This run uses the ASAP7 PDK with modified .lib files. The gates' delay, capacitance and power values were changed, so the results differ from those of the original ASAP7. The other PDK files (.lef, .gds, wire RC) are unchanged.

<file path="src/rtl/spi_xfer_scheduler.sv">
// Round-robin scheduler sharing one SPI master/slave platform between two byte
// requesters: grant, run until both end flags, return the received byte, then idle gap.
module spi_xfer_scheduler #(
    parameter int GAP_CYC     = 10,
    parameter int TIMEOUT_CYC = 1024,
    parameter int TO_W        = 11
) (
    input  logic       clk,
    input  logic       rst_n,
    input  logic       im_req_a,
    input  logic [7:0] im_txd_a,
    input  logic       im_req_b,
    input  logic [7:0] im_txd_b,
    output logic       om_ack_a,
    output logic       om_ack_b,
    output logic [7:0] om_rdata,
    output logic       om_rvalid_a,
    output logic       om_rvalid_b,
    output logic       om_err,
    output logic       om_busy,
    output logic       om_work_en,
    output logic [7:0] om_data_bus_master,
    input  logic       im_work_end_master,
    input  logic       im_work_end_slave,
    input  logic [7:0] im_data_bus_master
);

    localparam int GAP_W = (GAP_CYC > 1) ? $clog2(GAP_CYC) : 1;
    localparam logic [TO_W-1:0]  TO_LAST  = TO_W'(TIMEOUT_CYC - 1);
    localparam logic [GAP_W-1:0] GAP_LAST = GAP_W'(GAP_CYC - 1);

    typedef enum logic [1:0] {S_IDLE, S_RUN, S_GAP} state_t;

    state_t           r_state, w_state_nxt;
    logic [TO_W-1:0]  r_to_cnt, w_to_cnt_nxt;
    logic [GAP_W-1:0] r_gap_cnt, w_gap_cnt_nxt;
    logic             r_prio_b, w_prio_b_nxt;
    logic             r_owner_b, w_owner_b_nxt;
    logic [7:0]       r_tx, w_tx_nxt;
    logic [7:0]       r_rdata, w_rdata_nxt;
    logic             r_ack_a, w_ack_a_nxt;
    logic             r_ack_b, w_ack_b_nxt;
    logic             r_rvalid_a, w_rvalid_a_nxt;
    logic             r_rvalid_b, w_rvalid_b_nxt;
    logic             r_err, w_err_nxt;
    logic             r_busy, w_busy_nxt;
    logic             r_work_en, w_work_en_nxt;
    logic             w_win_a, w_win_b, w_done;

    // r_prio_b set means B was not granted last, so B wins a tie.
    assign w_win_a = im_req_a & (~im_req_b | ~r_prio_b);
    assign w_win_b = im_req_b & (~im_req_a |  r_prio_b);
    assign w_done  = im_work_end_master & im_work_end_slave;

    always_comb begin
        w_state_nxt    = r_state;
        w_to_cnt_nxt   = r_to_cnt;
        w_gap_cnt_nxt  = r_gap_cnt;
        w_prio_b_nxt   = r_prio_b;
        w_owner_b_nxt  = r_owner_b;
        w_tx_nxt       = r_tx;
        w_rdata_nxt    = r_rdata;
        w_ack_a_nxt    = 1'b0;
        w_ack_b_nxt    = 1'b0;
        w_rvalid_a_nxt = 1'b0;
        w_rvalid_b_nxt = 1'b0;
        w_err_nxt      = 1'b0;
        w_busy_nxt     = r_busy;
        w_work_en_nxt  = r_work_en;
        case (r_state)
            S_IDLE: begin
                if (w_win_a || w_win_b) begin
                    w_tx_nxt      = w_win_a ? im_txd_a : im_txd_b;
                    w_owner_b_nxt = w_win_b;
                    w_prio_b_nxt  = w_win_a;
                    w_ack_a_nxt   = w_win_a;
                    w_ack_b_nxt   = w_win_b;
                    w_work_en_nxt = 1'b1;
                    w_busy_nxt    = 1'b1;
                    w_to_cnt_nxt  = '0;
                    w_state_nxt   = S_RUN;
                end
            end
            S_RUN: begin
                w_to_cnt_nxt = r_to_cnt + TO_W'(1);
                // Completion is checked first so it beats a coincident timeout.
                if (w_done) begin
                    w_rdata_nxt    = im_data_bus_master;
                    w_rvalid_a_nxt = ~r_owner_b;
                    w_rvalid_b_nxt = r_owner_b;
                    w_work_en_nxt  = 1'b0;
                    w_gap_cnt_nxt  = '0;
                    w_state_nxt    = S_GAP;
                end else if (r_to_cnt == TO_LAST) begin
                    w_err_nxt     = 1'b1;
                    w_work_en_nxt = 1'b0;
                    w_gap_cnt_nxt = '0;
                    w_state_nxt   = S_GAP;
                end
            end
            S_GAP: begin
                if (r_gap_cnt != GAP_LAST) begin
                    w_gap_cnt_nxt = r_gap_cnt + GAP_W'(1);
                end else if (!im_work_end_master && !im_work_end_slave) begin
                    w_busy_nxt  = 1'b0;
                    w_state_nxt = S_IDLE;
                end
            end
            default: begin
                w_busy_nxt    = 1'b0;
                w_work_en_nxt = 1'b0;
                w_state_nxt   = S_IDLE;
            end
        endcase
    end

    always_ff @(posedge clk or negedge rst_n) begin
        if (!rst_n) begin
            r_state    <= S_IDLE;
            r_to_cnt   <= '0;
            r_gap_cnt  <= '0;
            r_prio_b   <= 1'b0;
            r_owner_b  <= 1'b0;
            r_tx       <= '0;
            r_rdata    <= '0;
            r_ack_a    <= 1'b0;
            r_ack_b    <= 1'b0;
            r_rvalid_a <= 1'b0;
            r_rvalid_b <= 1'b0;
            r_err      <= 1'b0;
            r_busy     <= 1'b0;
            r_work_en  <= 1'b0;
        end else begin
            r_state    <= w_state_nxt;
            r_to_cnt   <= w_to_cnt_nxt;
            r_gap_cnt  <= w_gap_cnt_nxt;
            r_prio_b   <= w_prio_b_nxt;
            r_owner_b  <= w_owner_b_nxt;
            r_tx       <= w_tx_nxt;
            r_rdata    <= w_rdata_nxt;
            r_ack_a    <= w_ack_a_nxt;
            r_ack_b    <= w_ack_b_nxt;
            r_rvalid_a <= w_rvalid_a_nxt;
            r_rvalid_b <= w_rvalid_b_nxt;
            r_err      <= w_err_nxt;
            r_busy     <= w_busy_nxt;
            r_work_en  <= w_work_en_nxt;
        end
    end

    assign om_ack_a           = r_ack_a;
    assign om_ack_b           = r_ack_b;
    assign om_rdata           = r_rdata;
    assign om_rvalid_a        = r_rvalid_a;
    assign om_rvalid_b        = r_rvalid_b;
    assign om_err             = r_err;
    assign om_busy            = r_busy;
    assign om_work_en         = r_work_en;
    assign om_data_bus_master = r_tx;

endmodule
</file>
<file path="config.mk">
export PLATFORM = asap7
export DESIGN_NAME = spi_xfer_scheduler
export DESIGN_NICKNAME = d
export VERILOG_FILES = /design/src/rtl/spi_xfer_scheduler.sv
export SDC_FILE = /design/constraint.sdc
export NUM_CORES = 1
export LEC_CHECK = 0
export BC_NLDM_LIB_FILES = /design/modified/asap7sc7p5t_AO_RVT_FF_nldm_211120.lib /design/modified/asap7sc7p5t_INVBUF_RVT_FF_nldm_220122.lib /design/modified/asap7sc7p5t_OA_RVT_FF_nldm_211120.lib /design/modified/asap7sc7p5t_SIMPLE_RVT_FF_nldm_211120.lib /design/modified/asap7sc7p5t_SEQ_RVT_FF_nldm_220123.lib
export BUFFER_PORTS_ARGS = -buffer_cell BUFx2_ASAP7_75t_R
export CAP_MARGIN = 10
export CORE_MARGIN = 1
export CORE_UTILIZATION = 50
export CORNER = BC
export DETAILED_ROUTE_END_ITERATION = 8
export PLACE_DENSITY = 0.77
export SYNTH_ARGS = -nofsm -noshare
export SYNTH_HDL_FRONTEND = slang
export SYNTH_SLANG_ARGS = --single-unit
</file>
<file path="constraint.sdc">
# times in ps, capacitances in fF
create_clock -name clk -period 398 [get_ports clk]
set_input_delay 79.6 -clock clk [delete_from_list [all_inputs] [get_ports clk]]
set_output_delay 79.6 -clock clk [all_outputs]
set_load 2 [all_outputs]
</file>
<file path="asap7_excerpts/config.mk">
# From asap7/config.mk (excerpt)
# A value set with ?= is a default, which the design's own settings replace.
export DONT_USE_CELLS          = *x1p*_ASAP7* *xp*_ASAP7*
export DONT_USE_CELLS          += SDF* ICG*
export PLACE_DENSITY ?= 0.60
export MIN_ROUTING_LAYER       ?= M2
export MIN_CLK_ROUTING_LAYER   ?= M4
export MAX_ROUTING_LAYER       ?= M7
</file>
<file path="asap7_excerpts/tech.lef">
# From asap7/lef/asap7_tech_1x_201209.lef (excerpt)
LAYER M2
  TYPE ROUTING ;
  DIRECTION HORIZONTAL ;
  WIDTH 0.018 ;
  PITCH 0.045 0.036 ;
END M2
LAYER M3
  TYPE ROUTING ;
  DIRECTION VERTICAL ;
  PITCH 0.036 ;
  WIDTH 0.018 ;
END M3
LAYER M4
  TYPE ROUTING ;
  DIRECTION HORIZONTAL ;
  PITCH 0.048 ;
  WIDTH 0.024 ;
END M4
LAYER M5
  TYPE ROUTING ;
  DIRECTION VERTICAL ;
  PITCH 0.048 ;
  WIDTH 0.024 ;
END M5
LAYER M6
  TYPE ROUTING ;
  DIRECTION HORIZONTAL ;
  PITCH 0.064 ;
  WIDTH 0.032 ;
END M6
LAYER M7
  TYPE ROUTING ;
  DIRECTION VERTICAL ;
  PITCH 0.064 ;
  WIDTH 0.032 ;
  TYPE ROUTING ;
  DIRECTION VERTICAL ;
END M7
# From asap7/lef/asap7sc7p5t_28_R_1x_220121a.lef (excerpt)
SITE asap7sc7p5t
  CLASS CORE ;
  SIZE 0.054 BY 0.270 ;
END asap7sc7p5t
</file>
<file path="asap7_excerpts/setRC.tcl">
# From asap7/setRC.tcl (excerpt)
# Resistance in kohm and capacitance in fF, per um of wire. Final timing uses extracted values instead.
set_layer_rc -layer M2 -resistance 4.62311E-02 -capacitance 1.84542E-01
set_layer_rc -layer M3 -resistance 3.63251E-02 -capacitance 1.53955E-01
set_layer_rc -layer M4 -resistance 2.03083E-02 -capacitance 1.89434E-01
set_layer_rc -layer M5 -resistance 1.93005E-02 -capacitance 1.71593E-01
set_layer_rc -layer M6 -resistance 1.18619E-02 -capacitance 1.76146E-01
set_layer_rc -layer M7 -resistance 1.25311E-02 -capacitance 1.47030E-01
set_wire_rc -signal -resistance 3.23151E-02 -capacitance 1.73323E-01
set_wire_rc -clock -resistance 5.13971E-02 -capacitance 1.44549E-01
</file>
<file path="asap7_excerpts/modified/cells.lib">
/* modified .lib (not the original values) */
/* An excerpt, not the whole library; the values are the modified ones that the flow read. It holds,
   for a selection of cell families, the type with the most total area after synthesis of run 1.
   Some cells of the worst setup path after synthesis of run 1 are included. Some of that path's
   arcs have their delay table, with only the index points near the path's slews and loads. The
   other tables are samples, cut to their first index points. Units and nominal conditions, the same
   in each file, are given once. Other cells, attributes and tables are omitted. */
/* /design/modified/asap7sc7p5t_AO_RVT_FF_nldm_211120.lib (modified) */
library (asap7sc7p5t_AO_RVT_FF_nldm_211120) {
  delay_model : table_lookup;
  capacitive_load_unit (1,ff);
  leakage_power_unit : "1pW";
  time_unit : "1ps";
  voltage_unit : "1V";
  nom_voltage : 0.77;
  lu_table_template (delay_template_7x7_x1) {
    variable_1 : input_net_transition;
    variable_2 : total_output_net_capacitance;
  }
  power_lut_template (power_template_7x7_x1) {
    variable_1 : input_transition_time;
    variable_2 : total_output_net_capacitance;
  }
  cell (AO211x2_ASAP7_75t_R) {
    area : 0.23328;
    leakage_power () {
      value : 172.136;
    }
    pin (Y) {
      direction : output;
      function : "(A1 * A2) + (B) + (C)";
      timing () {
        related_pin : "A1";
        timing_sense : positive_unate;
        timing_type : combinational;
        cell_rise (delay_template_7x7_x1) {
          index_1 ("5, 10, 20");
          index_2 ("1.44, 2.88, 5.76");
          values ( \
            "20.6643, 23.3756, 27.951", \
            "21.9543, 24.679, 29.2505", \
            "24.9326, 27.627, 32.1979" \
          );
        }
      }
      internal_power () {
        related_pin : "C";
        when : "(!A1 * !A2 * !B)";
        rise_power (power_template_7x7_x1) {
          index_1 ("5, 10, 20");
          index_2 ("1.44, 2.88, 5.76");
          values ( \
            "0.219338, 0.23011, 0.2434", \
            "0.20664, 0.216624, 0.229894", \
            "0.195201, 0.201724, 0.211745" \
          );
        }
      }
    }
    pin (A1) {
      direction : input;
      capacitance : 0.799232;
    }
    pin (A2) {
      direction : input;
      capacitance : 0.757347;
    }
    pin (B) {
      direction : input;
      capacitance : 0.723027;
    }
    pin (C) {
      direction : input;
      capacitance : 0.755252;
    }
  }
}
/* /design/modified/asap7sc7p5t_INVBUF_RVT_FF_nldm_220122.lib (modified) */
library (asap7sc7p5t_INVBUF_RVT_FF_nldm_211120) {
  lu_table_template (delay_template_7x7_x1) {
    variable_1 : input_net_transition;
    variable_2 : total_output_net_capacitance;
  }
  cell (BUFx2_ASAP7_75t_R) {
    area : 0.0729;
    leakage_power () {
      value : 146.994;
    }
    pin (Y) {
      direction : output;
      function : "A";
    }
    pin (A) {
      direction : input;
      capacitance : 0.467404;
    }
  }
  cell (BUFx6f_ASAP7_75t_R) {
    area : 0.1458;
    pin (Y) {
      direction : output;
      function : "A";
      timing () {
        related_pin : "A";
        timing_sense : positive_unate;
        timing_type : combinational;
        cell_fall (delay_template_7x7_x1) {
          index_1 ("20, 40");
          index_2 ("2.88, 5.76");
          values ( \
            "27.4558, 30.2014", \
            "34.8273, 37.7253" \
          );
        }
      }
    }
    pin (A) {
      direction : input;
      capacitance : 1.07986;
    }
  }
  cell (INVx1_ASAP7_75t_R) {
    area : 0.04374;
    leakage_power () {
      value : 70.7772;
    }
    pin (Y) {
      direction : output;
      function : "!A";
    }
    pin (A) {
      direction : input;
      capacitance : 0.60167;
    }
  }
  cell (INVx2_ASAP7_75t_R) {
    area : 0.05832;
    pin (Y) {
      direction : output;
      function : "!A";
      timing () {
        related_pin : "A";
        timing_sense : negative_unate;
        timing_type : combinational;
        cell_rise (delay_template_7x7_x1) {
          index_1 ("20, 40");
          index_2 ("1.44, 2.88, 5.76");
          values ( \
            "9.91074, 13.5155, 19.0067", \
            "13.1736, 17.9413, 25.3921" \
          );
        }
      }
    }
    pin (A) {
      direction : input;
      capacitance : 1.162;
    }
  }
}
/* /design/modified/asap7sc7p5t_OA_RVT_FF_nldm_211120.lib (modified) */
library (asap7sc7p5t_OA_RVT_FF_nldm_211120) {
  lu_table_template (delay_template_7x7_x1) {
    variable_1 : input_net_transition;
    variable_2 : total_output_net_capacitance;
  }
  power_lut_template (power_template_7x7_x1) {
    variable_1 : input_transition_time;
    variable_2 : total_output_net_capacitance;
  }
  cell (OA21x2_ASAP7_75t_R) {
    area : 0.10206;
    leakage_power () {
      value : 177.589;
    }
    pin (Y) {
      direction : output;
      function : "(A1 * B) + (A2 * B)";
      timing () {
        related_pin : "A1";
        timing_sense : positive_unate;
        timing_type : combinational;
        cell_rise (delay_template_7x7_x1) {
          index_1 ("5, 10, 20");
          index_2 ("1.44, 2.88");
          values ( \
            "24.4592, 28.4166", \
            "26.7446, 30.703", \
            "31.1265, 35.0441" \
          );
        }
      }
      internal_power () {
        related_pin : "B";
        when : "(!A1 * A2)";
        rise_power (power_template_7x7_x1) {
          index_1 ("5, 10");
          index_2 ("1.44, 2.88, 5.76");
          values ( \
            "0.258687, 0.270658, 0.283999", \
            "0.251658, 0.262835, 0.276884" \
          );
        }
      }
    }
    pin (A1) {
      direction : input;
      capacitance : 0.69256;
    }
    pin (A2) {
      direction : input;
      capacitance : 0.726309;
    }
    pin (B) {
      direction : input;
      capacitance : 0.71268;
    }
  }
}
/* /design/modified/asap7sc7p5t_SIMPLE_RVT_FF_nldm_211120.lib (modified) */
library (asap7sc7p5t_SIMPLE_RVT_FF_nldm_250407) {
  lu_table_template (delay_template_7x7) {
    variable_1 : input_net_transition;
    variable_2 : total_output_net_capacitance;
  }
  cell (AND2x2_ASAP7_75t_R) {
    area : 0.08748;
    cell_leakage_power : 267.771;
    leakage_power () {
      value : 267.771;
    }
    pin (Y) {
      direction : output;
      function : "(A * B)";
      timing () {
        related_pin : "A";
        timing_sense : positive_unate;
        timing_type : combinational;
        cell_rise (delay_template_7x7) {
          index_1 ("5, 10, 20");
          index_2 ("1.44, 2.88, 5.76");
          values ( \
            "25.5081, 29.8758, 37.4102", \
            "27.2106, 31.5742, 39.0987", \
            "30.2492, 34.6359, 42.1826" \
          );
        }
      }
    }
    pin (A) {
      direction : input;
      capacitance : 0.593803;
    }
    pin (B) {
      direction : input;
      capacitance : 0.605862;
    }
  }
  cell (NAND2x1_ASAP7_75t_R) {
    area : 0.08748;
    cell_leakage_power : 143.125;
    leakage_power () {
      value : 143.125;
    }
    pin (Y) {
      direction : output;
      function : "(!A) + (!B)";
      timing () {
        related_pin : "A";
        timing_sense : negative_unate;
        timing_type : combinational;
        cell_rise (delay_template_7x7) {
          index_1 ("5, 10");
          index_2 ("0.72, 1.44, 2.88");
          values ( \
            "12.8732, 16.197, 22.6578", \
            "15.594, 18.9376, 25.4425" \
          );
        }
      }
    }
    pin (A) {
      direction : input;
      capacitance : 1.08977;
    }
    pin (B) {
      direction : input;
      capacitance : 1.09136;
    }
  }
  cell (NOR2x1_ASAP7_75t_R) {
    area : 0.08748;
    cell_leakage_power : 81.195;
    leakage_power () {
      value : 81.195;
    }
    pin (Y) {
      direction : output;
      function : "(!A * !B)";
      timing () {
        related_pin : "A";
        timing_sense : negative_unate;
        timing_type : combinational;
        cell_rise (delay_template_7x7) {
          index_1 ("5, 10, 20");
          index_2 ("0.72, 1.44");
          values ( \
            "9.81613, 12.5491", \
            "11.5793, 14.3995", \
            "13.8509, 17.2133" \
          );
        }
      }
    }
    pin (A) {
      direction : input;
      capacitance : 1.15481;
    }
    pin (B) {
      direction : input;
      capacitance : 1.17044;
    }
  }
  cell (OR3x1_ASAP7_75t_R) {
    area : 0.08748;
    cell_leakage_power : 98.289;
    leakage_power () {
      value : 98.289;
    }
    pin (Y) {
      direction : output;
      function : "(A) + (B) + (C)";
    }
    pin (A) {
      direction : input;
      capacitance : 0.594862;
    }
    pin (B) {
      direction : input;
      capacitance : 0.558;
    }
    pin (C) {
      direction : input;
      capacitance : 0.588104;
    }
  }
  cell (OR4x1_ASAP7_75t_R) {
    area : 0.10206;
    pin (Y) {
      direction : output;
      function : "(A) + (B) + (C) + (D)";
      timing () {
        related_pin : "B";
        timing_sense : positive_unate;
        timing_type : combinational;
        cell_fall (delay_template_7x7) {
          index_1 ("5, 10, 20, 40");
          index_2 ("0.72, 1.44, 2.88");
          values ( \
            "42.7275, 47.9171, 56.3803", \
            "44.4344, 49.6103, 58.0721", \
            "48.2872, 53.4501, 61.9159", \
            "55.217, 60.5808, 69.1747" \
          );
        }
      }
      timing () {
        related_pin : "C";
        timing_sense : positive_unate;
        timing_type : combinational;
        cell_fall (delay_template_7x7) {
          index_1 ("20, 40, 80");
          index_2 ("0.72, 1.44");
          values ( \
            "49.8085, 54.9664", \
            "55.1639, 60.5167", \
            "63.5256, 69.0176" \
          );
        }
      }
    }
    pin (A) {
      direction : input;
      capacitance : 0.597806;
    }
    pin (B) {
      direction : input;
      capacitance : 0.558417;
    }
    pin (C) {
      direction : input;
      capacitance : 0.557224;
    }
    pin (D) {
      direction : input;
      capacitance : 0.573703;
    }
  }
  cell (TIEHIx1_ASAP7_75t_R) {
    area : 0.04374;
    cell_leakage_power : 2.41292;
    leakage_power () {
      value : 2.41292;
    }
    pin (H) {
      direction : output;
      function : "1";
    }
  }
  cell (XOR2x2_ASAP7_75t_R) {
    area : 0.16038;
    cell_leakage_power : 441.616;
    leakage_power () {
      value : 441.616;
    }
    pin (Y) {
      direction : output;
      function : "(A * !B) + (!A * B)";
      timing () {
        related_pin : "A";
        timing_sense : non_unate;
        timing_type : combinational;
        cell_rise (delay_template_7x7) {
          index_1 ("5, 10, 20");
          index_2 ("1.44, 2.88");
          values ( \
            "28.6345, 31.8392", \
            "30.4534, 33.6632", \
            "33.6167, 36.8292" \
          );
        }
      }
    }
    pin (A) {
      direction : input;
      capacitance : 0.985868;
    }
    pin (B) {
      direction : input;
      capacitance : 1.07092;
    }
  }
}
/* /design/modified/asap7sc7p5t_SEQ_RVT_FF_nldm_220123.lib (modified) */
library (asap7sc7p5t_SEQ_RVT_FF_nldm_220123) {
  lu_table_template (delay_template_7x7) {
    variable_1 : input_net_transition;
    variable_2 : total_output_net_capacitance;
  }
  power_lut_template (passive_power_template_7x1) {
    variable_1 : input_transition_time;
  }
  cell (DFFASRHQNx1_ASAP7_75t_R) {
    area : 0.37908;
    leakage_power () {
      value : 366.088;
    }
    pin (QN) {
      direction : output;
      function : "IQN";
      timing () {
        related_pin : "CLK";
        timing_sense : non_unate;
        timing_type : rising_edge;
        cell_fall (delay_template_7x7) {
          index_1 ("5, 10, 20");
          index_2 ("0.72, 1.44");
          values ( \
            "70.123, 77.6461", \
            "73.0648, 80.5976", \
            "78.4451, 85.9659" \
          );
        }
      }
    }
    pin (CLK) {
      direction : input;
      capacitance : 0.407553;
      internal_power () {
        when : "(!D * !RESETN * !SETN * !QN)";
        rise_power (passive_power_template_7x1) {
          index_1 ("5, 10");
          values ( \
            "0.34788, 0.342846" \
          );
        }
      }
    }
    pin (D) {
      direction : input;
      capacitance : 0.504977;
    }
    pin (RESETN) {
      direction : input;
      capacitance : 0.650356;
    }
    pin (SETN) {
      direction : input;
      capacitance : 0.943213;
    }
    ff (IQN,IQNN) {
      clear : "!SETN";
      clocked_on : "CLK";
      next_state : "!D";
      preset : "!RESETN";
    }
  }
}
</file>
The following results are with the modified .lib, not the original.
# Yosys cells after proc, flatten, opt, wreduce, memory -nomap -nowiden
# Index checks and enable logic that the tools add are counted.
# word_totals
register_bits,42
inputBits,30
out_inout_bits,23
word_cells,81
# op_classes
add_sub_neg,2
n_eq_ne,9
n_mux,31
bitwise_logic,11
reduce_logical,14
# op_table
cell,count
one-hot mux 11 bit (2 select lines),1
2-to-1 mux 1 bit,16
2-to-1 mux 4 bit,3
adder 11 x 1 -> 11 bit (second input constant),1
equality test 11 x 10 -> 1 bit (second input constant),1
2-to-1 mux 11 bit,1
2-to-1 mux 2 bit,5
2-to-1 mux 8 bit,1
inequality test 2 bit (second input constant),4
one-hot mux 4 bit (2 select lines),1
AND reduction 4 bit,2
inverter 1 bit,6
one-hot mux 1 bit (3 select lines),2
one-hot mux 2 bit (3 select lines),1
AND reduction 2 bit,3
AND reduction 3 bit,2
adder 4 x 1 -> 4 bit (second input constant),1
inequality test 4 bit (second input constant),1
nonzero test 2 bit,2
bitwise AND 1 bit,3
inequality test 3 bit (second input constant),1
equality test 2 x 1 -> 1 bit (second input constant),1
equality test 2 bit (second input constant),1
zero test 1 bit,2
other kinds (4),5

# Depth between registers and ports, before layout
# Gate-level depths: netlist of run 1.
# logic_depth
ltp_word,6
depth_mapped,7
depth_no_buf,4

# Worst setup path after synthesis of run 1
# Ideal clock, no wire load.
# synth_path
kind,register to register
from,reg r_to_cnt[0]
to,"reg r_err, in the netlist om_err"
setup_ps,28.5
arrival_ps,318.5
required_ps,369.5
setup_slack_ps,51.0
path_stages_with_launch,7
path_buffers,2
synth_period_minus_slack_ps,347.0
cell_sequence,DFFASRHQNx1 BUFx6f OR5x1 OR4x1 BUFx6f OR4x1 INVx2
# synth_via
elab_chain_cells,4
# synth_lines
element,line,text
start: declaration,35,"logic [TO_W-1:0] r_to_cnt, w_to_cnt_nxt;"
start signal: assignment,135,r_to_cnt <= w_to_cnt_nxt;
equality test 11 x 10 -> 1 bit,94,end else if (r_to_cnt == TO_LAST) begin
2-to-1 mux 1 bit,94,
2-to-1 mux 1 bit,87,if (w_done) begin
2-to-1 mux 1 bit,70,case (r_state)
net w_err_nxt,45,"logic r_err, w_err_nxt;"
end signal: assignment,145,r_err <= w_err_nxt;
end: declaration,45,
# The timed path passes the listed nets, and every way through them passes these cells.
# A chain may end at the register's enable or synchronous reset.

# Worst setup path in the final report of run 1
# layout_path
from,reg r_to_cnt[4]
to,"reg r_err, in the netlist om_err"
# Same word-level chain as after synthesis.

# Use of the excerpt's cells after synthesis of run 1
# synth_cells_by_type
cell_type,count,total_area_um2
DFFASRHQNx1,42,15.921
AO211x2,9,2.100
OA21x2,17,1.735
INVx1,37,1.618
NOR2x1,13,1.137
BUFx2,12,0.875
AND2x2,9,0.787
NAND2x1,6,0.525
OR3x1,6,0.525
OR4x1,4,0.408
BUFx6f,2,0.292
XOR2x2,1,0.160
INVx2,1,0.058
TIEHIx1,1,0.044
other types (17),59,6.546
all cells,219,32.732

# Worst setup path after synthesis of run 1, arc by arc
# Ideal clock, no wire load.
# synth_launch
kind,register to register
launch_clock_arrival_ps,0.0
# synth_path_arcs
cell_type,pins,edges,in_slew_ps,load_fF,arc_delay_ps,t_out_ps
DFFASRHQNx1,CLK to QN,rise to fall,0.0,1.08,70.9,70.9
BUFx6f,A to Y,fall to fall,32.0,5.16,34.1,105.0
OR5x1,D to Y,fall to fall,14.5,2.19,69.4,174.4
OR4x1,C to Y,fall to fall,35.9,1.08,56.7,231.1
BUFx6f,A to Y,fall to fall,22.0,5.19,30.4,261.6
OR4x1,B to Y,fall to fall,13.8,1.16,49.1,310.6
INVx2,A to Y,fall to rise,22.1,0.50,7.8,318.5
# synth_path_end
arrival_ps,318.5
required_ps,369.5
setup_slack_ps,51.0

The following results are with the modified .lib, not the original.
==> summary.md, run 1 <==
| Metric | Value |
|---|---|
| Internal power | between 0.5 and 0.6 mW |
| Clk Latency, worst-skew pair | ~65 ps |
| Initial Utilization | 0.520 |
| End point of the critical path | om_err$_DFF_PN0_ |
| Worst r2r dst | om_err$_DFF_PN0_ |
| Vias in the first global route | between 2,000 and 2,500 |
| Fillers | ~340 |
| Area growth, synth to finish | 23.2% |
| Die W | between 10 and 15 µm |
| Power share of the clock group | 0.123 |
| # nets final | about 340 |
| Max Fanout on Critical Path | 6 |
| CTS root buf | BUFx2 |
| Worst Reg-to-Reg Cells | 4 |
| PortBufs | 52 |
| DRC viols | 0 |
| Synthesized area | around 33 µm² |
| DIE AREA | 102 µm² |
| Pin count of the biggest net entering global routing | 43 |
| Core box area | between 60 and 70 µm² |
| CP peak stage delay | slightly above 100 ps |
| Critical Path Sink Type | flop |
| Register area share after synthesis | 0.486 |
| Logic gate share of total power | 0.540 |
| DR pass1 iterations | 4 |
| Yosys reg bits | 42 |
| Via count | 2,279 |
| Global route overflow | 0 |
| Sinks on Clock Net | 42 |
| Crit Path Category | reg2reg |
| Worst hold path class | in2reg |
| Post-CTS setup buffers | 0 |
| Most used cell, CP | OR4x1 |
| CP cell instances | OR5x1, OR4x1, OR4x1, INVx2 |
| Critical path required time | 441 ps |
| Pwr Total | just over 0.8 mW |
| H-Tree Depth | 2 |
| Setup-failing EPs final | 0 |
| R2R Path Start | r_to_cnt[4]$_DFFE_PN0P_ |
| P_sw | around 0.26 mW |
| CTS Buf Count | 5 |
| Max capacitance violation total | 0 |
| Synth Instances | 219 |
| Critical Path AT | 405 ps |
| Dpl hpwl | between 400 and 500 µm |
| N_diodes | 0 |
| Io pins | 53 |
| Worst setup SP type | flop |
| Slowest library cell on the worst path | DFFASRHQNx1 |
| Slew HR | 0.418 |
| Worst vdd ir | 5.76 mV |
| RSZ-0062 raised after global routing | no |
| FP Rows | 29 |
| Synth cell types | 31 |
| Final ANT Viol Nets | 0 |
| CTS tree | built |
| Reg power frac | 0.337 |
| Crit path from | r_to_cnt[4]$_DFFE_PN0P_ |
| Total GRT Usage | 0.0710 |
| Status | finished clean |
| 1st-iter DRT viols | 26 |
| Post-cts repair resize count | 0 |
| Max frequency | approximately 2.8 GHz |
| Power per cell area | roughly 20,000 mW/mm² |
| Min cycle time layout | roughly 360 ps |
| Die Span Y | 10.1 µm |
| Gp weighted congestion | 0.554 |
| Final worst path period share | 0.911 |
| Most frequent cells in the layout | 57 x BUFx2, 42 x DFFASRHQNx1, 42 x TIEHIx1 |
| Hold buffer count at CTS | 0 |
| Vias per cell | 6.11 |
| Mapped Avg Cell Area | roughly 0.15 µm² |
| TNS Setup | 0 ps |
| R2R setup slack | 35 ps |
| YS warnings | 1 |
| First-pass GRT wire length | approximately 930 µm |
| WL final | about 560 µm |
| Max-slew violations | 0 |
| CTS Buffer Depth | 2 |
| Layout cell share with drive strength beyond 1 | 0.403 |
| Post-Route Skew | 5.81 ps |
| Most common cell after layout, fill and taps aside | BUFx2 |
| Clk pin slew, worst setup/hold paths | around 42 ps |
| Wire length per cell | about 1.5 µm |
| Fin. Hold Viols | 0 |
| Leakage | 30.9 nW |
| Worst Tran Pin Value | 186 ps |
| Sw Ratio | 0.321 |
-- how the worst min path moves through the flow --
stage                           startpoint                      end  cells past startpoint
finish               im_data_bus_master[4]  om_rdata[4]$_DFFE_PN0P_                      2
global route         im_data_bus_master[4]  om_rdata[4]$_DFFE_PN0P_                      2
CTS                  im_data_bus_master[4]  om_rdata[4]$_DFFE_PN0P_                      2
detailed placement  om_work_en$_DFFE_PN0P_   om_work_en$_DFFE_PN0P_                      1
global placement    om_work_en$_DFFE_PN0P_   om_work_en$_DFFE_PN0P_                      1
floorplan                            rst_n       om_ack_a$_DFF_PN0_                      0
-- registers in the layout (all words and copies together), names as in the netlist --
register	cells
r_state	2
r_to_cnt	11
r_owner_b	1
om_rvalid_a	1
r_gap_cnt	4
om_rvalid_b	1
om_busy	1
r_prio_b	1
om_ack_a	1
om_ack_b	1
om_rdata	8
om_data_bus_master	8
om_err	1
om_work_en	1
-- power groups by stage --
stage	Sequential, mW	Clock [mW]	Combinational, mW
floorplan	0.272	0	0.344
global placement	0.278	0	0.438
detailed placement	0.280	0	0.442
CTS	0.275	0.102	0.443
global route	0.279	0.106	0.458
finish	0.275	0.100	0.441
-- kinds of logic after synthesis --
| family | Yosys count | share of synthesized area |
|---|---|---|
| AO/OA/AOI/OAI | 73 | 0.278 |
| XOR/XNOR | 1 | 0.00490 |
| flip-flops | 42 | 0.486 |
| buffers and inverters | 52 | 0.0869 |
| AND/OR/NAND/NOR | 50 | 0.143 |
| other | 1 | 0.00134 |
-- layout make-up --
class                      instances  area, µm²  share of cell area
clock buffer                       6      0.539              0.0134
clock inverter                     2      0.146             0.00362
inverter                          38       1.68              0.0416
multi-input combinational        124       13.9               0.345
sequential                        42       15.9               0.395
tap                               58       1.69              0.0420
tie                               42       1.84              0.0456
timing repair buffer              61       4.58               0.114
-- critical path, delay by kind of cell, from the launching register on --
family,cells,cell delay (ps)
flops,1,104
buf+inv,1,8
simple gates,3,227
-- stage by stage --
stage	worst slack [ps]	cells	area, µm²	hold WS [ps]	utilization
after floorplan	51.0	260	34.5	47.1	-
after global placement	52.8	365	39.6	70.4	0.629
after detailed placement	49.3	365	39.6	69.0	0.629
after CTS	36.1	373	40.3	11.6	0.640
after global routing	27.6	373	40.3	7.51	0.640
final	35.3	373	40.3	13.4	0.640
-- Yosys cell counts --
cell type / number / share of area
AND2x2: 9 / 0.024
AND3x1: 2 / 0.0053
AND4x1: 1 / 0.0031
AO211x2: 9 / 0.064
AO21x1: 21 / 0.056
AO221x1: 1 / 0.0045
AO222x2: 2 / 0.011
AO32x1: 1 / 0.0036
AOI21x1: 1 / 0.0036
AOI221x1: 1 / 0.0062
AOI22x1: 2 / 0.0089
BUFx2: 12 / 0.027
BUFx6f: 2 / 0.0089
DFFASRHQNx1: 42 / 0.49
INVx1: 37 / 0.049
INVx2: 1 / 0.0018
NAND2x1: 6 / 0.016
NOR2x1: 13 / 0.035
NOR3x1: 2 / 0.0098
OA211x2: 12 / 0.043
OA21x2: 17 / 0.053
OA31x2: 1 / 0.0067
OAI21x1: 5 / 0.018
OR2x2: 4 / 0.011
OR2x4: 1 / 0.0036
OR3x1: 6 / 0.016
OR3x2: 1 / 0.0031
OR4x1: 4 / 0.012
OR5x1: 1 / 0.0036
TIEHIx1: 1 / 0.0013
XOR2x2: 1 / 0.0049
-- routing by layer --
| layer | track usage | vias to the layer above | wire (µm) |
|---|---|---|---|
| M1 | - | 884 | - |
| M2 | 0.144 | 1229 | 196 |
| M3 | 0.146 | 125 | 281 |
| M4 | 0.0223 | 41 | 50 |
| M5 | 0.0359 | 0 | 34 |
| M6 | 0 | 0 | 0 |
| M7 | 0 | - | 0 |
No activity file was read; power rests on OpenSTA's default activity.
==> run 2, diff against run 1 <==
PLACE_DENSITY = unset   (was 0.77)
PLACE_DENSITY_LB_ADDON = 0.1   (was unset)
The following results are with the modified .lib, not the original.
==> run 2 against run 1 <==
Net effect:
- critical path type unchanged
- wire length up 0.89%
- final cell count unchanged
- clock power up 64%
- largest cell class unchanged
- sequential power about the same
- clock skew down 0.062 ps
- combinational power about the same
- first-iteration DRC count rose to 2.7 times the previous value
- critical path depth unchanged
- largest power group unchanged
- via count down 0.39%
- setup slack worse by 4.6 ps
- sequential share of layout area down 0.38 points
==> summary.md, run 2 (synthesized netlist as in run 1, its figures left out) <==
| Metric | Value |
|---|---|
| DRC viols | 0 (unchanged) |
| M2 wire length | 220 µm (+12%) |
| First-pass GRT wire length | 930 µm (-0.32%) |
| Final ANT Viol Nets | 0 (unchanged) |
| Placed Instance Area | 39.6 µm² (unchanged) |
| N_diodes | 0 (unchanged) |
| Most used cell, CP | OR4x1 |
| RSZ-0062 raised after global routing | no |
| # nets final | 344 (unchanged) |
| DIE AREA | 102 µm² (unchanged) |
| Critical path required time | 441 ps (about the same) |
| Gp weighted congestion | 0.524 (-5.4%) |
| Final worst path period share | 0.923 (+0.0117) |
| Worst Reg-to-Reg Cells | 4 (unchanged) |
| Finished Cell Area | 40.7 µm² (+0.98%) |
| Most frequent cells in the layout | 57 x BUFx2, 42 x DFFASRHQNx1, 42 x TIEHIx1 |
| Core box area | 63.0 µm² (unchanged) |
| PortBufs | 52 (unchanged) |
| Hold path depth | 2 (unchanged) |
| Worst setup slack after placement | 46.0 ps (-3.29 ps) |
| Global route overflow | 0 (unchanged) |
| Most common cell after layout, fill and taps aside | BUFx2 |
| Worst vdd ir | 5.02 mV (-13%) |
| Leakage | 31.6 nW (+2.4%) |
| Vias per cell | 6.09 (-0.39%) |
| Worst Tran Pin Value | 185 ps (-0.617 ps) |
| Post-cts repair resize count | 0 (unchanged) |
| Max Fanout on Critical Path | 6 (unchanged) |
| Reg with most FFs | r_to_cnt |
| Initial Utilization | 0.520 (unchanged) |
| Post-Route Skew | 5.75 ps (-0.0618 ps) |
| Worst hold path class | in2reg |
| Slowest library cell on the worst path | DFFASRHQNx1 |
| CTS tree | built |
| WL final | 567 µm (+0.89%) |
| Max capacitance violation total | 0 (unchanged) |
| Sw Ratio | 0.301 (-0.0199) |
| Area growth, synth to finish | 24.4% |
| CTS Buf Count | 5 (unchanged) |
| Die Span Y | 10.1 µm (unchanged) |
| Die W | 10.1 µm (unchanged) |
| M4 wire len | 52 µm (+4.0%) |
| Wire length per cell | 1.52 µm (+0.89%) |
| Slew HR | 0.420 (+0.00193) |
| DR pass1 iterations | 6 (+2) |
| Power per cell area | 21,600 mW/mm² (+6.7%) |
| CP peak stage delay | 105 ps (about the same) |
| CTS root buf | BUFx2 |
| Logic gate share of total power | 0.502 (-0.038) |
| Fin. Hold Viols | 0 (unchanged) |
| DP Cell Count | 365 (unchanged) |
| Internal power | 0.615 mW (+11%) |
| Pin count of the biggest net entering global routing | 43 (unchanged) |
| Status | finished clean |
| Max frequency | 2.72 GHz (-1.3%) |
| Via count | 2,270 (-0.39%) |
| Reg power frac | 0.312 (-0.025) |
| CP cell instances | OR5x1, OR4x1, OR4x1, INVx2 |
| Util after Layout | 0.646 (+0.00625) |
| P_sw | 0.265 mW (+1.1%) |
| Hold buffer count at CTS | 0 (unchanged) |
| Post-CTS setup buffers | 0 (unchanged) |
| Setup-failing EPs final | 0 (unchanged) |
| Clk Latency, worst-skew pair | 66 ps (about the same) |
| Worst setup margin | 30.7 ps (-4.64 ps) |
| Max-slew violations | 0 (unchanged) |
| CTS Buffer Depth | 2 (unchanged) |
| Max FFs per register | 11 (unchanged) |
| FP Rows | 29 (unchanged) |
| Dpl hpwl | 424 µm (-2.7%) |
| WL M3 | 261 µm (-7.1%) |
| Finished Layout Cells | 373 (unchanged) |
| Total GRT Usage | 0.0711 (+0.0000871) |
| Min cycle time layout | 367 ps (+4.64 ps) |
| Crit Path Category | reg2reg |
| TNS Setup | 0 ps (unchanged) |
| Sinks on Clock Net | 42 (unchanged) |
| Critical Path AT | 410 ps (+5 ps) |
| Critical Path Sink Type | flop |
| Worst setup SP type | flop |
| Vias in the first global route | 2,109 (-3.3%) |
| Clk pin slew, worst setup/hold paths | 44 ps (+3 ps) |
| Power share of the clock group | 0.186 (+0.063) |
| 1st-iter DRT viols | 70 (+170%) |
| Layout cell share with drive strength beyond 1 | 0.403 (unchanged) |
| H-Tree Depth | 2 (unchanged) |
| Io pins | 53 (unchanged) |
[run 2: changes by cell type in the layout (fill, tap and decap cells not counted)]
| cell | before | now |
|---|---|---|
| BUFx16f | 0 | 2 |
| BUFx8 | 1 | 0 |
| INVx3 | 2 | 1 |
[run 2: path summary, 6_finish.rpt]
| path | from | to | slack, ps |
|---|---|---|---|
| setup / recovery | r_to_cnt[4]$_DFFE_PN0P_ | om_err$_DFF_PN0_ | 31 |
| hold / removal | im_data_bus_master[7] | om_rdata[7]$_DFFE_PN0P_ | 12 |
| setup reg to reg | r_to_cnt[4]$_DFFE_PN0P_ | om_err$_DFF_PN0_ | 31 |
| hold reg to reg | om_work_en$_DFFE_PN0P_ | om_work_en$_DFFE_PN0P_ | 70 |
| max in group asynchronous | rst_n | om_ack_a$_DFF_PN0_ | 333 |
| min in group asynchronous | rst_n | r_to_cnt[9]$_DFFE_PN0P_ | 17 |
[run 2: final cells by class]
type	instances	area (µm²)
clock inverters	1	0.0729
well taps	58	1.69
clock buffers	7	1.01
repair buffers	61	4.58
tie cells	42	1.84
multi-input cells	124	13.9
inverters	38	1.68
flip-flops and latches	42	15.9
fillers	366	22.3
[run 2: per-layer routing]
metal,GRT usage,vias to the layer above,part of all wire
M1,-,884,-
M2,0.160,1214,0.39
M3,0.133,137,0.46
M4,0.0260,35,0.092
M5,0.0325,0,0.056
M6,0,0,0
M7,0,-,0
[run 2: metrics by stage]
| stage | hold slack, ps | total power [mW] |
|---|---|---|
| 4_1_cts | 9.49 | 0.883 |
| 3_5_place_dp | 70.7 | 0.721 |
| 3_3_place_gp | 71.5 | 0.719 |
| 6_report | 11.9 | 0.880 |
| 2_1_floorplan | 47.1 | 0.616 |
| 5_1_grt | 4.70 | 0.909 |
[run 2: worst max-delay path: cells and delay by family, from the launching register on]
family	cells	cell delay [ps]
buffers and inverters	1	8
and+or+nand+nor	3	230
DFF	1	105
[run 2: power groups by stage]
stage                     Clock, mW  Sequential [mW]  Combinational [mW]
after floorplan                   0            0.272               0.344
after global placement            0            0.279               0.440
after detailed placement          0            0.280               0.441
after CTS                     0.166            0.275               0.443
after global routing          0.170            0.279               0.460
final                         0.164            0.274               0.441
==> run 3, diff against run 2 <==
CORE_ASPECT_RATIO = 1.4   (was unset)
The following results are with the modified .lib, not the original.
==> run 3 against run 2 <==
Net effect:
- worst hold slack improved by 3.5 ps
- global-route usage rose by 0.084 points
- flip-flop and latch count did not move
- setup slack improved by 5.7 ps
- final cell count rose by 3.2%
- sequential share of layout area rose by 0.17 points
- critical endpoint is now r_to_cnt[8]$_DFFE_PN0P_
==> summary.md, run 3 (synthesized netlist as in run 1, its figures left out) <==
| Metric | Value |
|---|---|
| Status | finished clean |
| CTS Buf Count | 5 (unchanged) |
| CTS root buf | BUFx2 |
| Worst hold path class | in2reg |
| Fillers | 369 (+0.82%) |
| Max-slew violations | 0 (unchanged) |
| Sinks on Clock Net | 42 (unchanged) |
| Wire length per cell | 1.51 µm (-0.55%) |
| H-Tree Depth | 2 (unchanged) |
| Layout cell share with drive strength beyond 1 | 0.403 (unchanged) |
| DR pass1 iterations | 4 (-2) |
| Max Fanout on Critical Path | 6 (unchanged) |
| Setup-failing EPs final | 0 (unchanged) |
| Crit Path Category | reg2reg |
| Vias in the first global route | 2,194 (+4.0%) |
| Leakage | 30.7 nW (-3.0%) |
| CTS Buffer Depth | 2 (unchanged) |
| Vias per cell | 5.84 (-4.0%) |
| CTS tree | built |
| Via count | 2,249 (-0.93%) |
| Io pins | 53 (unchanged) |
| Max capacitance violation total | 0 (unchanged) |
| Pin count of the biggest net entering global routing | 43 (unchanged) |
| Power per cell area | 19,700 mW/mm² (-8.9%) |
| N_diodes | 0 (unchanged) |
| PortBufs | 52 (unchanged) |
| Critical Path Sink Type | flop |
| M4 wire len | 39 µm (-25%) |
| Final ANT Viol Nets | 0 (unchanged) |
| Pwr Total | 0.797 mW (-9.3%) |
| Reg with most FFs | r_to_cnt |
| Most common cell after layout, fill and taps aside | BUFx2 |
| M2 wire length | 195 µm (-11%) |
| DIE AREA | 102 µm² (+0.47%) |
| Critical path required time | 439 ps (-2 ps) |
| Min cycle time layout | 362 ps (-5.67 ps) |
| Hold buffer count at CTS | 0 (unchanged) |
| Initial Utilization | 0.509 (-0.0105) |
| Area growth, synth to finish | 23.8% |
| Die Span Y | 11.6 µm (+15%) |
| WL M3 | 308 µm (+18%) |
| Core box area | 64.3 µm² (+2.1%) |
| RSZ-0062 raised after global routing | no |
| 1st-iter DRT viols | 43 (-39%) |
| Slowest library cell on the worst path | DFFASRHQNx1 |
| Worst setup SP type | flop |
| Critical Path AT | 403 ps (-8 ps) |
| Die W | 8.84 µm (-12%) |
| Slew HR | 0.422 (+0.00178) |
| Worst vdd ir | 3.38 mV (-33%) |
| Total GRT Usage | 0.0719 (+0.000841) |
| Fin. Hold Viols | 0 (unchanged) |
| Global route overflow | 0 (unchanged) |
| Max frequency | 2.77 GHz (+1.6%) |
| TNS Setup | 0 ps (unchanged) |
| Util after Layout | 0.630 (-0.0158) |
| DRC viols | 0 (unchanged) |
| Max FFs per register | 11 (unchanged) |
| Dpl hpwl | 451 µm (+6.2%) |
| Post-cts repair resize count | 0 (unchanged) |
| FP Rows | 35 (+21%) |
| First-pass GRT wire length | 954 µm (+2.6%) |
| # nets final | 344 (unchanged) |
| Worst Tran Pin Value | 185 ps (-0.570 ps) |
| Final worst path period share | 0.909 (-0.0143) |
| CP peak stage delay | 105 ps (about the same) |
| Clk pin slew, worst setup/hold paths | 41 ps (-3 ps) |
| WL final | 582 µm (+2.6%) |
| Most frequent cells in the layout | 57 x BUFx2, 42 x DFFASRHQNx1, 42 x TIEHIx1 |
| Gp weighted congestion | 0.489 (-6.7%) |
| Post-CTS setup buffers | 0 (unchanged) |
| CP cell instances | OR5x1, OR4x1, XOR2x2, AND2x2 |
| Post-Route Skew | 4.89 ps (-0.858 ps) |
| Clk Latency, worst-skew pair | 65 ps (about the same) |
run 3: changes by cell type in the layout (fill, tap and decap cells not counted):
| cell | before | now |
|---|---|---|
| BUFx16f | 2 | 0 |
| INVx2 | 1 | 3 |
run 3: through the flow:
step	hold WS, ps	cells	cell area (µm²)	setup slack [ps]
after floorplan	47.1	260	34.5	51.0
after global placement	71.2	377	40.0	49.9
after detailed placement	69.4	377	40.0	47.3
after CTS	12.9	385	40.5	37.9
after global routing	8.47	385	40.5	26.7
final	15.4	385	40.5	36.3
run 3: where the power goes:
| group | leakage [nW] | total, mW | internal [mW] | switching (mW) |
|---|---|---|---|---|
| combinational | 21.1 | 0.442 | 0.263 | 0.179 |
| clock | 0.615 | 0.0803 | 0.0351 | 0.0453 |
| sequential | 9.00 | 0.275 | 0.236 | 0.0387 |
| total | 30.7 | 0.797 | 0.534 | 0.263 |
run 3: worst paths after layout:
check,startpoint,endpoint,slack (ps),depth (start not counted)
max,r_to_cnt[4]$_DFFE_PN0P_,r_to_cnt[8]$_DFFE_PN0P_,36,4
min,im_data_bus_master[1],om_rdata[1]$_DFFE_PN0P_,15,2
max reg2reg,r_to_cnt[4]$_DFFE_PN0P_,r_to_cnt[8]$_DFFE_PN0P_,36,4
min reg2reg,om_work_en$_DFFE_PN0P_,om_work_en$_DFFE_PN0P_,68,1
max in group asynchronous,rst_n,r_to_cnt[7]$_DFFE_PN0P_,331,1
min in group asynchronous,rst_n,om_rdata[6]$_DFFE_PN0P_,18,1
run 3: area by class of cell:
| cell class | instances | area [µm²] | area share |
|---|---|---|---|
| clock inverter | 3 | 0.190 | 0.00468 |
| sequential | 42 | 15.9 | 0.393 |
| clock buffer | 5 | 0.365 | 0.00899 |
| timing repair buffer | 61 | 4.58 | 0.113 |
| tap | 70 | 2.04 | 0.0504 |
| tie | 42 | 1.84 | 0.0453 |
| multi-input combinational | 124 | 13.9 | 0.344 |
| inverter | 38 | 1.68 | 0.0414 |
run 3: worst max-delay path: cells and delay by family (launching register included):
kind / cells / cell delay, ps
xor gates and xnor gates: 1 / 43
DFF: 1 / 105
and+or+nand+nor: 3 / 189
run 3: metal layers:
metal / up-vias / share of wire / global-route usage
M7: - / 0 / 0
M6: 0 / 0 / 0
M5: 0 / 0.067 / 0.0350
M4: 37 / 0.067 / 0.0195
M3: 114 / 0.53 / 0.161
M2: 1214 / 0.34 / 0.134
M1: 884 / - / -
